<file path="src/rtl/aluctrl_pkg.sv">
// rtl/aluctrl_pkg.sv - ALU control codes, ALUop/funct constants and FSM types for aluctrl_seq
package aluctrl_pkg;

    localparam logic [5:0] ALU_AND   = 6'h00;
    localparam logic [5:0] ALU_OR    = 6'h01;
    localparam logic [5:0] ALU_ADD   = 6'h02;
    localparam logic [5:0] ALU_ADDU  = 6'h03;
    localparam logic [5:0] ALU_XOR   = 6'h04;
    localparam logic [5:0] ALU_SUB   = 6'h06;
    localparam logic [5:0] ALU_SLT   = 6'h07;
    localparam logic [5:0] ALU_SLTU  = 6'h08;
    localparam logic [5:0] ALU_LUI   = 6'h09;
    // Each shift family is laid out as 1-op, 2-op, 8-op on consecutive codes.
    localparam logic [5:0] ALU_SLL1  = 6'h0A;
    localparam logic [5:0] ALU_SRL1  = 6'h0D;
    localparam logic [5:0] ALU_SRA1  = 6'h10;
    localparam logic [5:0] ALU_MULTU = 6'h13;
    localparam logic [5:0] ALU_CLIP  = 6'h30;
    localparam logic [5:0] ALU_DIV   = 6'h34;

    localparam logic [4:0] AOP_MEM   = 5'd0;
    localparam logic [4:0] AOP_BEQ   = 5'd1;
    localparam logic [4:0] AOP_RTYPE = 5'd2;
    localparam logic [4:0] AOP_ADDIU = 5'd3;
    localparam logic [4:0] AOP_ANDI  = 5'd4;
    localparam logic [4:0] AOP_ORI   = 5'd5;
    localparam logic [4:0] AOP_XORI  = 5'd6;
    localparam logic [4:0] AOP_SLTI  = 5'd7;
    localparam logic [4:0] AOP_SLTIU = 5'd8;
    localparam logic [4:0] AOP_LUI   = 5'd9;

    localparam logic [5:0] F_SLL   = 6'h00;
    localparam logic [5:0] F_SRL   = 6'h02;
    localparam logic [5:0] F_SRA   = 6'h03;
    localparam logic [5:0] F_MFHI  = 6'h10;
    localparam logic [5:0] F_MFLO  = 6'h12;
    localparam logic [5:0] F_MULTU = 6'h19;
    localparam logic [5:0] F_ADD   = 6'h20;
    localparam logic [5:0] F_ADDU  = 6'h21;
    localparam logic [5:0] F_SUBU  = 6'h23;
    localparam logic [5:0] F_AND   = 6'h24;
    localparam logic [5:0] F_OR    = 6'h25;
    localparam logic [5:0] F_XOR   = 6'h26;
    localparam logic [5:0] F_SLT   = 6'h2A;
    localparam logic [5:0] F_SLTU  = 6'h2B;
    localparam logic [5:0] F_DIV   = 6'h30;
    localparam logic [5:0] F_CLIP  = 6'h34;

    typedef enum logic [1:0] {ST_IDLE, ST_SHIFT, ST_WAIT} state_e;
    typedef enum logic [1:0] {CLS_SINGLE, CLS_SHIFT, CLS_MULDIV} op_class_e;

    function automatic int max3(input int a, input int b, input int c);
        int m;
        m = (a > b) ? a : b;
        return (m > c) ? m : c;
    endfunction

endpackage

</file>
<file path="src/rtl/aluctrl_dec.sv">
// rtl/aluctrl_dec.sv - combinational decode of ALUop/funct/Shamt into first code, class and step counts
// The divide decode exists only when ALUCTRL_SEQ_DIV_EN is defined.
module aluctrl_dec
    import aluctrl_pkg::*;
#(
    parameter int CNT_W      = 6,
    parameter int MUL_CYCLES = 4
`ifdef ALUCTRL_SEQ_DIV_EN
    ,
    parameter int DIV_CYCLES = 33
`endif
) (
    input  logic [4:0]       alu_op_i,
    input  logic [5:0]       funct_i,
    input  logic [4:0]       shamt_i,
    output logic [5:0]       code_o,
    output op_class_e        class_o,
    output logic [5:0]       sh_base_o,
    output logic [1:0]       sh_a_o,
    output logic [1:0]       sh_b_o,
    output logic             sh_c_o,
    output logic [CNT_W-1:0] wait_rem_o
);

    // Cycles remaining after the issue cycle.
    localparam logic [CNT_W-1:0] MUL_REM = CNT_W'(MUL_CYCLES - 1);
`ifdef ALUCTRL_SEQ_DIV_EN
    localparam logic [CNT_W-1:0] DIV_REM = CNT_W'(DIV_CYCLES - 1);
`endif

    logic [5:0] base;

    always_comb begin
        code_o     = ALU_AND;
        class_o    = CLS_SINGLE;
        base       = ALU_SLL1;
        wait_rem_o = '0;
        sh_a_o     = shamt_i[4:3];
        sh_b_o     = shamt_i[2:1];
        sh_c_o     = shamt_i[0];
        case (alu_op_i)
            AOP_MEM:   code_o = ALU_ADD;
            AOP_BEQ:   code_o = ALU_SUB;
            AOP_ADDIU: code_o = ALU_ADDU;
            AOP_ANDI:  code_o = ALU_AND;
            AOP_ORI:   code_o = ALU_OR;
            AOP_XORI:  code_o = ALU_XOR;
            AOP_SLTI:  code_o = ALU_SLT;
            AOP_SLTIU: code_o = ALU_SLTU;
            AOP_LUI:   code_o = ALU_LUI;
            AOP_RTYPE: begin
                case (funct_i)
                    F_ADD:  code_o = ALU_ADD;
                    F_ADDU: code_o = ALU_ADDU;
                    F_SUBU: code_o = ALU_SUB;
                    F_AND:  code_o = ALU_AND;
                    F_OR:   code_o = ALU_OR;
                    F_XOR:  code_o = ALU_XOR;
                    F_SLT:  code_o = ALU_SLT;
                    F_SLTU: code_o = ALU_SLTU;
                    F_CLIP: code_o = ALU_CLIP;
                    F_MFHI, F_MFLO: code_o = ALU_AND;
                    F_SLL, F_SRL, F_SRA: begin
                        base = (funct_i == F_SLL) ? ALU_SLL1 :
                               (funct_i == F_SRL) ? ALU_SRL1 : ALU_SRA1;
                        // Shamt 0 stays a plain single-cycle 0x00.
                        if (shamt_i != 5'd0) begin
                            class_o = CLS_SHIFT;
                            if (shamt_i[4:3] != 2'd0)
                                code_o = base + 6'd2;
                            else if (shamt_i[2:1] != 2'd0)
                                code_o = base + 6'd1;
                            else
                                code_o = base;
                        end
                    end
                    F_MULTU: begin
                        code_o     = ALU_MULTU;
                        class_o    = CLS_MULDIV;
                        wait_rem_o = MUL_REM;
                    end
`ifdef ALUCTRL_SEQ_DIV_EN
                    F_DIV: begin
                        code_o     = ALU_DIV;
                        class_o    = CLS_MULDIV;
                        wait_rem_o = DIV_REM;
                    end
`endif
                    default: code_o = ALU_AND;
                endcase
            end
            default: code_o = ALU_AND;
        endcase
        sh_base_o = base;
    end

endmodule

</file>
<file path="src/rtl/aluctrl_seq.sv">
// rtl/aluctrl_seq.sv - sequenced ALU controller: shift stepping, mul/div hold and valid/ready stall
// Divide support is built only when ALUCTRL_SEQ_DIV_EN is defined.
module aluctrl_seq
    import aluctrl_pkg::*;
#(
    parameter int CTRL_W     = 6,
    parameter int MUL_CYCLES = 4,
    parameter int DIV_CYCLES = 33
) (
    input  logic              clk,
    input  logic              rst,
    input  logic              valid_i,
    input  logic [4:0]        ALUop,
    input  logic [5:0]        functionCode,
    input  logic [4:0]        Shamt,
    output logic              ready_o,
    output logic [CTRL_W-1:0] ALUctrl,
    output logic              step_valid_o,
    output logic              feedback_o,
    output logic              last_o,
    output logic              stall_o
);

    localparam int CNT_W = $clog2(max3(MUL_CYCLES, DIV_CYCLES, 8));

    state_e            state_q;
    logic [CTRL_W-1:0] ctrl_q;
    logic              step_valid_q, feedback_q, last_q;
    logic [5:0]        sh_base_q;
    logic [1:0]        cnt8_q, cnt2_q;
    logic              cnt1_q;
    logic [CNT_W-1:0]  wait_q;

    logic [5:0]        dec_code, dec_base;
    op_class_e         dec_class;
    logic [1:0]        dec_a, dec_b;
    logic              dec_c;
    logic [CNT_W-1:0]  dec_wait;

    aluctrl_dec #(
        .CNT_W      (CNT_W),
        .MUL_CYCLES (MUL_CYCLES)
`ifdef ALUCTRL_SEQ_DIV_EN
        ,
        .DIV_CYCLES (DIV_CYCLES)
`endif
    ) u_dec (
        .alu_op_i   (ALUop),
        .funct_i    (functionCode),
        .shamt_i    (Shamt),
        .code_o     (dec_code),
        .class_o    (dec_class),
        .sh_base_o  (dec_base),
        .sh_a_o     (dec_a),
        .sh_b_o     (dec_b),
        .sh_c_o     (dec_c),
        .wait_rem_o (dec_wait)
    );

    logic accept;
    assign ready_o = (state_q == ST_IDLE) || last_q;
    assign stall_o = ~ready_o;
    assign accept  = valid_i && ready_o;

    // Step counts left after the first step of a newly accepted shift.
    logic [1:0] acc_cnt8_d, acc_cnt2_d;
    logic       acc_cnt1_d, acc_more;
    always_comb begin
        acc_cnt8_d = dec_a;
        acc_cnt2_d = dec_b;
        acc_cnt1_d = dec_c;
        if (dec_a != 2'd0)
            acc_cnt8_d = dec_a - 2'd1;
        else if (dec_b != 2'd0)
            acc_cnt2_d = dec_b - 2'd1;
        else
            acc_cnt1_d = 1'b0;
        acc_more = (acc_cnt8_d != 2'd0) || (acc_cnt2_d != 2'd0) || acc_cnt1_d;
    end

    // Next shift step while in SHIFT: largest remaining granule first.
    logic [5:0] sh_code_d;
    logic [1:0] cnt8_d, cnt2_d;
    logic       cnt1_d, sh_last;
    always_comb begin
        sh_code_d = sh_base_q;
        cnt8_d    = cnt8_q;
        cnt2_d    = cnt2_q;
        cnt1_d    = cnt1_q;
        if (cnt8_q != 2'd0) begin
            sh_code_d = sh_base_q + 6'd2;
            cnt8_d    = cnt8_q - 2'd1;
        end else if (cnt2_q != 2'd0) begin
            sh_code_d = sh_base_q + 6'd1;
            cnt2_d    = cnt2_q - 2'd1;
        end else begin
            cnt1_d = 1'b0;
        end
        sh_last = (cnt8_d == 2'd0) && (cnt2_d == 2'd0) && !cnt1_d;
    end

    always_ff @(posedge clk) begin
        if (rst) begin
            state_q      <= ST_IDLE;
            ctrl_q       <= '0;
            step_valid_q <= 1'b0;
            feedback_q   <= 1'b0;
            last_q       <= 1'b0;
            sh_base_q    <= '0;
            cnt8_q       <= '0;
            cnt2_q       <= '0;
            cnt1_q       <= 1'b0;
            wait_q       <= '0;
        end else if (accept) begin
            ctrl_q       <= CTRL_W'(dec_code);
            step_valid_q <= 1'b1;
            feedback_q   <= 1'b0;
            sh_base_q    <= dec_base;
            cnt8_q       <= acc_cnt8_d;
            cnt2_q       <= acc_cnt2_d;
            cnt1_q       <= acc_cnt1_d;
            wait_q       <= dec_wait;
            if (dec_class == CLS_SHIFT && acc_more) begin
                state_q <= ST_SHIFT;
                last_q  <= 1'b0;
            end else if (dec_class == CLS_MULDIV && dec_wait != '0) begin
                state_q <= ST_WAIT;
                last_q  <= 1'b0;
            end else begin
                state_q <= ST_IDLE;
                last_q  <= 1'b1;
            end
        end else begin
            // The FSM returns to IDLE on the edge that presents the final cycle.
            case (state_q)
                ST_SHIFT: begin
                    ctrl_q       <= CTRL_W'(sh_code_d);
                    step_valid_q <= 1'b1;
                    feedback_q   <= 1'b1;
                    cnt8_q       <= cnt8_d;
                    cnt2_q       <= cnt2_d;
                    cnt1_q       <= cnt1_d;
                    last_q       <= sh_last;
                    if (sh_last)
                        state_q <= ST_IDLE;
                end
                ST_WAIT: begin
                    step_valid_q <= 1'b0;
                    feedback_q   <= 1'b0;
                    wait_q       <= wait_q - CNT_W'(1);
                    last_q       <= (wait_q == CNT_W'(1));
                    if (wait_q == CNT_W'(1))
                        state_q <= ST_IDLE;
                end
                default: begin
                    step_valid_q <= 1'b0;
                    feedback_q   <= 1'b0;
                    last_q       <= 1'b0;
                end
            endcase
        end
    end

    assign ALUctrl      = ctrl_q;
    assign step_valid_o = step_valid_q;
    assign feedback_o   = feedback_q;
    assign last_o       = last_q;

endmodule

</file>
<file path="config.mk">
export PLATFORM = ihp-sg13g2
export DESIGN_NAME = aluctrl_seq
export DESIGN_NICKNAME = d
export VERILOG_FILES = /design/src/rtl/aluctrl_pkg.sv /design/src/rtl/aluctrl_dec.sv /design/src/rtl/aluctrl_seq.sv
export SDC_FILE = /design/constraint.sdc
export NUM_CORES = 1
export LEC_CHECK = 0
export ABC_AREA = 1
export BUFFER_PORTS_ARGS = -buffer_cell sg13g2_buf_2
export CORE_MARGIN = 17
export CORE_UTILIZATION = 62
export CTS_CLUSTER_SIZE = 6
export DETAILED_ROUTE_END_ITERATION = 12
export GPL_TIMING_DRIVEN = 0
export PLACE_DENSITY = 0.94
export SLEW_MARGIN = 20
export SYNTH_ARGS = -nofsm -noshare
export SYNTH_HDL_FRONTEND = slang
export SYNTH_SLANG_ARGS = --single-unit
</file>
<file path="constraint.sdc">
create_clock -name clk -period 1.4 [get_ports clk]
set_input_delay 0.28 -clock clk [delete_from_list [all_inputs] [get_ports clk]]
set_output_delay 0.28 -clock clk [all_outputs]
set_load 0.1 [all_outputs]
</file>
==> results of run 1 <==
synthesized netlist by cell type:
cell type / instances / area, µm²
inv_1: 34 / 185.1
buf_4: 2 / 29.03
inv_4: 2 / 21.77
tiehi: 1 / 7.258
a22oi_1: 3 / 32.55
xnor2_1: 4 / 58.06
inv_2: 6 / 43.55
nand2b_1: 3 / 27.22
nand4_1: 2 / 21.77
a21oi_1: 30 / 272.2
nor2_2: 9 / 97.98
o21ai_1: 20 / 181.4
dfrbpq_1: 26 / 1274
nand3_1: 15 / 136.1
nor4_1: 3 / 32.66
nor3_2: 1 / 16.33
nand3b_1: 3 / 38.10
a21o_1: 2 / 25.40
a21oi_2: 1 / 14.52
and3_1: 1 / 12.70
nor2b_1: 4 / 36.29
nor3_1: 5 / 45.36
nand2_2: 4 / 43.55
and2_1: 1 / 9.072
a221oi_1: 4 / 58.06
buf_1: 1 / 7.258
or3_1: 1 / 12.70
nand2_1: 33 / 239.5
nand2b_2: 2 / 29.03
buf_2: 1 / 9.072
nor2_1: 31 / 225.0
power groups by stage:
stage	Sequential, mW	Clock [mW]	Combinational [mW]
after floorplan	1.11	0	0.119
after global placement	1.07	0	0.218
after detailed placement	1.07	0	0.229
after CTS	1.06	0.300	0.230
after global routing	1.06	0.322	0.257
final	1.06	0.294	0.234
worst min-delay path by stage:
stage	slack, ns	cells after the start	end	start
after floorplan	0.28	2	wait_q[3]$_SDFFE_PP0P_	wait_q[3]$_SDFFE_PP0P_
after global placement	0.30	2	ALUctrl[1]$_SDFFE_PP0P_	ALUctrl[1]$_SDFFE_PP0P_
after detailed placement	0.30	2	ALUctrl[1]$_SDFFE_PP0P_	ALUctrl[1]$_SDFFE_PP0P_
after CTS	0.23	2	last_o$_SDFF_PP0_	rst
after global routing	0.23	2	last_o$_SDFF_PP0_	rst
final	0.24	2	last_o$_SDFF_PP0_	rst
layer usage:
layer / track usage / vias to the layer above / routed length (µm)
Metal3: 0.1255 / 74 / 2681
Metal1: - / 968 / -
Metal5: 0 / - / 0
Metal4: 0 / 0 / 472
Metal2: 0.2183 / 765 / 3134
layout by cell type, fill, tap and decap left out, drive strengths merged:
| cell | netlist | final |
|---|---|---|
| a22oi | 3 | 3 |
| nand3 | 15 | 15 |
| and3 | 1 | 1 |
| nor4 | 3 | 3 |
| nor2 | 40 | 40 |
| or3 | 1 | 1 |
| inv | 42 | 44 |
| o21ai | 20 | 20 |
| nand4 | 2 | 2 |
| tiehi | 1 | 26 |
| nor2b | 4 | 4 |
| nor3 | 6 | 6 |
| nand2b | 5 | 5 |
| a221oi | 4 | 4 |
| nand2 | 37 | 37 |
| a21oi | 31 | 31 |
| nand3b | 3 | 3 |
| a21o | 2 | 2 |
| xnor2 | 4 | 4 |
| and2 | 1 | 1 |
| buf | 4 | 44 |
| dfrbpq | 26 | 26 |
kinds of logic after synthesis:
group | after synthesis | synth area share
buffers and inverters | 46 | 0.09122
other | 1 | 0.002238
AOI/OAI and AO/OA | 60 | 0.1802
DFF | 26 | 0.3929
xor gates and xnor gates | 4 | 0.01791
and+or+nand+nor | 118 | 0.3156
timing repair:
item / 4_1_cts / 5_1_grt
setup buffers: 0 / 0
gates resized for setup: 1 / 3
endpoints found under the setup margin: 1 / 5
final cells by class:
| cell class | instances | area share |
|---|---|---|
| clock inverter | 2 | 0.002841 |
| sequential | 26 | 0.3329 |
| buffer | 4 | 0.01184 |
| timing repair buffer | 35 | 0.08286 |
| tie | 26 | 0.04924 |
| multi-input combinational | 182 | 0.4347 |
| clock buffer | 5 | 0.01894 |
| inverter | 42 | 0.06676 |
worst reg2reg max path: stages (launching register included):
cell      delay [ns]
dfrbpq_1        0.22
inv_4           0.04
a21oi_2         0.10
inv_4           0.04
nand2_2         0.07
buf_4           0.12
buf_1           0.17
nor2b_1         0.07
o21ai_1         0.08
a21oi_1         0.14
nor3_1          0.12
state kept, by name, summed over array words and instances (netlist names):
register      count
ALUctrl           6
cnt1_q            1
cnt2_q            2
cnt8_q            2
feedback_o        1
last_o            1
sh_base_q         4
state_q           2
step_valid_o      1
wait_q            6
through the flow:
stage               total power [mW]  instances  setup TNS [ns]  utilization  cell area (µm²)
global placement               1.286        309               0       0.7541             3694
global route                   1.637        322               0       0.7822             3832
detailed placement             1.297        315               0       0.7630             3738
floorplan                      1.227        280          -3.687            -             3431
CTS                            1.585        322               0       0.7804             3823
finish                         1.582        322               0       0.7822             3832
==> results.md, run 1 <==
- Hold_buf cts: 0
- Buffers & Inverters on Critical Path: 4
- Final setup skew: 0.005463 ns
- Hold WC Path Type: input port to register
- Register area: 1276 µm²
- Die Y-Extent: 106.3 µm
- Site Rows: 18
- DIE AREA: 11300 µm²
- Max transition margin: 0.9019
- Max-fanout violation count: 0
- Total wire length: 6.288 mm
- Status: completed
- Internal power: 1.250 mW
- Area Growth Syn to Fin: 18.19%
- MaxCap Viol Count: 0
- Via count: 1807
- Hold_ws: 0.2355 ns
- First-pass GRT wire length: 10.54 mm
- RSZ-0062 raised after global routing: false
- FF+latch count, synth: 26
- WS Path Type: register to register
- Net Sw Power: 0.3324 mW
- Inserted Clock Buffers: 5
- Routed Antenna Nets: 0
- Clock-pin slew on the worst setup and hold paths: 0.05 ns
- R2R cell count: 10
- Worst-margin pin slew: 0.2460 ns
- Post-synthesis sequential area ratio: 0.3929
- I/O Pins: 30
- Worst VDD drop: 5.777 mV
- Reg2reg setup slack: 0.10 ns
- CP Launch Point: state_q[0]$_SDFFE_PP0P_
- YS warnings: 1
- N_taps: 0
- PnR worst setup slack: 0.1001 ns
- Initial core utilization: 0.6619
- Crit Reg-Reg Startpoint: state_q[0]$_SDFFE_PP0P_
- Largest net degree at the start of global routing: 9
- CP dominant cell by count: inv_4
- DRC: 0
- Port bufs: 29
- Die span in x: 106.3 µm
- Core Region: 4899 µm²
- FF-to-FF End: last_o$_SDFF_PP0_
- Clock latency on the worst-skew pair: 0.20 ns
- Share of cells above drive strength 1: 0.2081
- Fin crit share: 0.9285
- DRT iter0 DRCs: 119
- Comb power frac: 0.148
- H-tree levels: 2
- Critical Path AT: 1.36 ns
- Syn Area/Cell: 12.72 µm²
- Tmin final: 1.300 ns
- WP data required: 1.46 ns
- Clock root cell: buf_4
- HPWL Detailed: 5.216 mm
- Final slew viol count: 0
- Startpoint class of the critical path: register
- Number of global-route vias before repair: 1814
- Sw frac: 0.2101
- Max incr delay on CP: 0.22 ns
- Fmax: 769.3 MHz
- Placement Setup Slack: 0.003374 ns
- Fill count: 249
- Final hold vios: 0
- Clock Sinks: 26
- Gr ovfl total: 0
- CP delay by family, top: buffers and inverters
- WP depth: 10
- Initial antenna violation count: 0
- Leak pwr: 81.16 nW
- Deepest clock path buffer count: 2
- # diodes: 0
- Nets: 341
- Crit path capture: last_o$_SDFF_PP0_
- Worst Path Max Fanout: 8
- Wirelength per Cell: 19.53 µm
- Crit path cell chain: inv_4, a21oi_2, inv_4, nand2_2, buf_4, buf_1, nor2b_1, o21ai_1, a21oi_1, nor3_1
- Crit. End Element: register
- CTS tree: done
- Total Routing Usage GR: 0.08316
- Cell count after synthesis: 255
- Vias per Instance: 5.612
- Final weighted congestion in routability-driven placement: 0.5079
- Clk pwr share: 0.186
- Syn Std Cell Area: 3242 µm²
- Final count of negative-setup-slack endpoints: 0
- Unique cell type count in the Yosys netlist: 31
- DRT Pass-1 Iters: 4
- Power Density: 412.9 nW/µm²
- Multi-input logic area: 1666 µm²
- Slowest cell on the critical path: dfrbpq_1
- Sequential share of power: 0.667
Note: power is estimated with default switching activity, not from simulation.
==> inputs of run 2 (changes only) <==
- CELL_PAD_IN_SITES_DETAIL_PLACEMENT: default -> 2
- CELL_PAD_IN_SITES_GLOBAL_PLACEMENT: default -> 2
- CORE_UTILIZATION: 62 -> 38
==> run 2 against run 1 <==
Effect of this change:
- count of clock-buffer cells in the layout increased by 1
- power increased by 2.5%
- critical path depth is 2 higher
- register-to-register slack about the same
- critical path type unchanged
- largest cell class unchanged
==> results.md, run 2 (synthesis gave the netlist of run 1 again) <==
- Status: completed
- Port bufs: 29
- Hold_buf cts: 0
- Most common cell after layout, fill and taps aside: inv_1
- Max-fanout violation count: 0
- Total wire length: 8.131 mm
- CTS tree: done
- CP dominant cell by count: inv_4
- Crit path cell chain: inv_4, a21oi_2, inv_4, nand2_2, inv_4, nor2_2, buf_4, inv_2, buf_4, buf_2, o21ai_1, a21oi_1
- Metal3 WL: 3.244 mm
- Layout Utilization: 0.4851
- Routed Antenna Nets: 0
- Max transition margin: 0.8862
- Die span in x: 126.4 µm
- Max incr delay on CP: 0.24 ns
- Non-filler cells in the finished layout: 325
- I/O Pins: 30
- Area Growth Syn to Fin: 19.25%
- Initial antenna violation count: 0
- Startpoint class of the critical path: register
- Gr ovfl total: 0
- Slowest cell on the critical path: dfrbpq_1
- H-tree levels: 2
- CP Launch Point: state_q[0]$_SDFFE_PP0P_
- Reg2reg setup slack: 0.11 ns
- Core Region: 7971 µm²
- N_taps: 0
- FF-to-FF End: ALUctrl[3]$_SDFFE_PP0P_
- Wirelength per Cell: 25.02 µm
- Worst VDD drop: 3.719 mV
- Number of global-route vias before repair: 2061
- Vias per Instance: 5.708
- Leak pwr: 255.1 nW
- Deepest clock path buffer count: 2
- Nets: 343
- Clock root cell: buf_4
- HPWL Detailed: 6.663 mm
- Inserted Clock Buffers: 5
- WS Path Type: register to register
- Largest net degree at the start of global routing: 9
- Critical Path AT: 1.37 ns
- DRT Pass-1 Iters: 4
- DRT iter0 DRCs: 78
- Fill count: 585
- Worst-margin pin slew: 0.2853 ns
- Hold WC Path Type: input port to register
- WP data required: 1.47 ns
- Buffers & Inverters on Critical Path: 7
- WP depth: 12
- Overall power: 1.622 mW
- Final setup skew: 0.006688 ns
- Crit Reg-Reg Startpoint: state_q[0]$_SDFFE_PP0P_
- DRC: 0
- Crit. End Element: register
- DP Cell Count: 315
- Worst Path Max Fanout: 8
- Metal2 wire length: 4.644 mm
- Die Y-Extent: 126.4 µm
- Clock Sinks: 26
- CP delay by family, top: buffers and inverters
- Total Routing Usage GR: 0.07316
- Initial core utilization: 0.4068
- Share of cells above drive strength 1: 0.2123
- DIE AREA: 15970 µm²
- RSZ-0062 raised after global routing: false
- Tmin final: 1.291 ns
- Clock latency on the worst-skew pair: 0.20 ns
- Final count of negative-setup-slack endpoints: 0
- First-pass GRT wire length: 13.14 mm
- Most frequent cells in the layout: inv_1, nand2_1, buf_2, nor2_1, a21oi_1
- Fin crit share: 0.9225
- Metal4 routed WL: 242 µm
- MaxCap Viol Count: 0
- # diodes: 0
- R2R cell count: 12
- Final slew viol count: 0
- Final weighted congestion in routability-driven placement: 0.4671
- Final hold vios: 0
- Fmax: 774.3 MHz
- Via count: 1855
- Crit path capture: ALUctrl[3]$_SDFFE_PP0P_
- Site Rows: 23
- Clock-pin slew on the worst setup and hold paths: 0.06 ns
- Power Density: 419.4 nW/µm²
==> run 2: cell count changes in the layout (fill, tap and decap cells not counted), sizes merged <==
cell,change
buf,+3
==> run 2: cell type report <==
class | instances | area, µm² | area share
timing repair buffer | 37 | 339.3 | 0.08775
buffer | 4 | 45.36 | 0.01173
clock buffer | 6 | 79.83 | 0.02065
inverter | 42 | 255.8 | 0.06617
sequential | 26 | 1276 | 0.3299
multi-input combinational | 182 | 1671 | 0.4322
clock inverter | 2 | 10.89 | 0.002816
tie | 26 | 188.7 | 0.04880
==> run 2: worst min path at each step <==
stage                                  from                 endpoint  slack, ns  cells past startpoint
detailed placement  ALUctrl[1]$_SDFFE_PP0P_  ALUctrl[1]$_SDFFE_PP0P_       0.31                      2
floorplan            wait_q[3]$_SDFFE_PP0P_   wait_q[3]$_SDFFE_PP0P_       0.28                      2
global route                            rst        last_o$_SDFF_PP0_       0.22                      2
finish                                  rst        last_o$_SDFF_PP0_       0.23                      2
CTS                                     rst        last_o$_SDFF_PP0_       0.22                      2
global placement    ALUctrl[1]$_SDFFE_PP0P_  ALUctrl[1]$_SDFFE_PP0P_       0.30                      2
==> run 2: metal layers <==
layer | track usage | part of all wire
Metal5 | 0 | 0
Metal3 | 0.1068 | 0.40
Metal4 | 0.004452 | 0.030
Metal2 | 0.1923 | 0.57
==> run 2: worst reg2reg max path: cells and delay by family, from the launching register on <==
family | cells | stage delay (ns)
flip-flops | 1 | 0.24
buffers and inverters | 7 | 0.53
AND/OR/NAND/NOR | 2 | 0.14
AO/OA/AOI/OAI | 3 | 0.26
==> run 2: repair_timing <==
item,in CTS,in global routing
pin swaps,0,0
setup endpoints to repair,4,8
setup buffers,0,2
resized for setup,2,5
==> run 2: power by group <==
part | switching [mW] | total (mW) | internal, mW
registers | 0.0154 | 1.05 | 1.04
clock network | 0.175 | 0.320 | 0.145
logic | 0.172 | 0.247 | 0.0750
==> run 2: metrics by stage <==
step                      setup slack [ns]  hold WS, ns  setup TNS (ns)  area (µm²)
final                               0.1085       0.2342               0        3866
after global routing             0.0003201       0.2242               0        3866
after CTS                         0.006918       0.2242               0        3832
after detailed placement          -0.04495       0.3057         -0.1519        3738
after global placement              0.1013       0.2962               0        3694
after floorplan                    -0.2577       0.2823          -3.687        3431
==> inputs of run 3 (changes only) <==
- MAX_ROUTING_LAYER: default -> Metal4
==> run 3 against run 2 <==
Effect of this change:
- non-clock buffer count unchanged
- via count increased by 0.32%
- first-iteration DRC count increased by 6.4%
- critical endpoint unchanged
- highest routed layer unchanged
- largest power group unchanged
- fmax decreased by 0.26%
==> results.md, run 3 (synthesis gave the netlist of run 1 again) <==
- Site Rows: 23
- Fin crit share: 0.9249
- PnR worst setup slack: 0.1052 ns
- Crit path cell chain: inv_2, a21oi_2, inv_4, nand2_2, inv_4, nor2_2, buf_4, inv_2, buf_4, buf_2, o21ai_1, a21oi_1
- FF-to-FF End: ALUctrl[3]$_SDFFE_PP0P_
- MaxCap Viol Count: 0
- DRT Pass-1 Iters: 4
- Final setup skew: 0.007822 ns
- Tmin final: 1.295 ns
- Net Sw Power: 0.3629 mW
- Status: completed
- Clock-pin slew on the worst setup and hold paths: 0.06 ns
- Share of cells above drive strength 1: 0.2123
- Startpoint class of the critical path: register
- Initial core utilization: 0.4068
- Crit path capture: ALUctrl[3]$_SDFFE_PP0P_
- Crit. End Element: register
- DP Cell Count: 315
- HPWL Detailed: 6.663 mm
- Worst-margin pin slew: 0.2851 ns
- Routed Antenna Nets: 0
- Total Routing Usage GR: 0.1018
- Die span in x: 126.4 µm
- Inserted Clock Buffers: 5
- Fmax: 772.3 MHz
- WP data required: 1.47 ns
- Power Density: 419.5 nW/µm²
- Port bufs: 29
- # diodes: 0
- Slowest cell on the critical path: dfrbpq_1
- Number of global-route vias before repair: 2076
- Critical Path AT: 1.37 ns
- Design area: 3866 µm²
- RSZ-0062 raised after global routing: false
- Final hold vios: 0
- Area Growth Syn to Fin: 19.25%
- Initial antenna violation count: 0
- Via count: 1861
- Min-Delay Path Depth: 2
- DIE AREA: 15970 µm²
- Metal3 WL: 3.262 mm
- Max transition margin: 0.8863
- Metal2 wire length: 4.717 mm
- Placed cell area: 3738 µm²
- Vias per Instance: 5.726
- Core Region: 7971 µm²
- I/O Pins: 30
- Max-fanout violation count: 0
- N_taps: 0
- Sw frac: 0.2237
- CTS tree: done
- Clock root cell: buf_4
- Most common cell after layout, fill and taps aside: inv_1
- Comb power frac: 0.153
- Largest net degree at the start of global routing: 9
- Reg2reg setup slack: 0.11 ns
- Overall power: 1.622 mW
- Hold WC Path Type: input port to register
- Grt Metal3 use: 0.1059
- R2R cell count: 12
- Final weighted congestion in routability-driven placement: 0.5757
- Nets: 343
- Total wire length: 8.166 mm
- Clock latency on the worst-skew pair: 0.20 ns
- Worst VDD drop: 3.678 mV
- Worst Path Max Fanout: 8
- Metal2 Use GR: 0.1938
- Final slew viol count: 0
- Metal4 usage: 0.004452
- Final count of negative-setup-slack endpoints: 0
- H-tree levels: 2
- Clk pwr share: 0.197
- Setup TNS Final: 0 ns
- CP Launch Point: state_q[1]$_SDFFE_PP0P_
- Leak pwr: 255.1 nW
- Gr ovfl total: 0
- Wirelength per Cell: 25.13 µm
- Metal4 routed WL: 186 µm
- Most frequent cells in the layout: inv_1, nand2_1, buf_2, nor2_1, a21oi_1
- DRT iter0 DRCs: 83
- Deepest clock path buffer count: 2
- Die Y-Extent: 126.4 µm
- Internal power: 1.259 mW
- Sequential share of power: 0.650
- First-pass GRT wire length: 13.18 mm
- Crit Reg-Reg Startpoint: state_q[1]$_SDFFE_PP0P_
- Busiest layer in global routing: Metal2
- DRC: 0
- Placement Setup Slack: -0.04495 ns
- Clock Sinks: 26
- WS Path Type: register to register
- Non-filler cells in the finished layout: 325
- Max incr delay on CP: 0.23 ns
-- run 3: through the flow --
| stage | utilization | hold WS [ns] |
|---|---|---|
| after global routing | 0.4851 | 0.2257 |
| after CTS | 0.4808 | 0.2242 |
| after floorplan | - | 0.2823 |
| final | 0.4851 | 0.2314 |
| after global placement | 0.4635 | 0.2962 |
| after detailed placement | 0.4689 | 0.3057 |
-- run 3: timing repair --
action                     in CTS  in global routing
setup endpoints to repair       4                  8
gates resized for setup         2                  5
hold buffers                    0                  0
setup buffers                   0                  2
-- run 3: power groups by stage --
stage | registers (mW) | logic [mW] | clock network [mW]
after floorplan | 1.11 | 0.119 | 0
after global placement | 1.07 | 0.227 | 0
after detailed placement | 1.07 | 0.240 | 0
after CTS | 1.05 | 0.242 | 0.330
after global routing | 1.05 | 0.274 | 0.362
final | 1.05 | 0.248 | 0.320
-- run 3: routing by layer --
metal | vias to the layer above | share of wire
Metal5 | - | 0
Metal4 | 0 | 0.023
Metal3 | 23 | 0.40
Metal2 | 873 | 0.58
Metal1 | 965 | -
-- run 3: worst max-delay path, delay by kind of cell (launching register included) --
family	cells	cell delay, ns
simple gates	2	0.15
buf+inv	7	0.54
flops	1	0.23
compound gates	3	0.26
-- run 3: final cells by class --
type	instances	area, µm²
flip-flops and latches	26	1276
tie cells	26	188.7
clock inverters	2	10.89
fillers	585	4104
multi-input cells	182	1671
clock buffers	6	79.83
plain buffers	4	45.36
inverters	42	255.8
repair buffers	37	339.3
-- run 3: worst min path at each step --
| stage | from | endpoint |
|---|---|---|
| detailed placement | ALUctrl[1]$_SDFFE_PP0P_ | ALUctrl[1]$_SDFFE_PP0P_ |
| global route | rst | last_o$_SDFF_PP0_ |
| CTS | rst | last_o$_SDFF_PP0_ |
| finish | rst | last_o$_SDFF_PP0_ |
| floorplan | wait_q[3]$_SDFFE_PP0P_ | wait_q[3]$_SDFFE_PP0P_ |
| global placement | ALUctrl[1]$_SDFFE_PP0P_ | ALUctrl[1]$_SDFFE_PP0P_ |
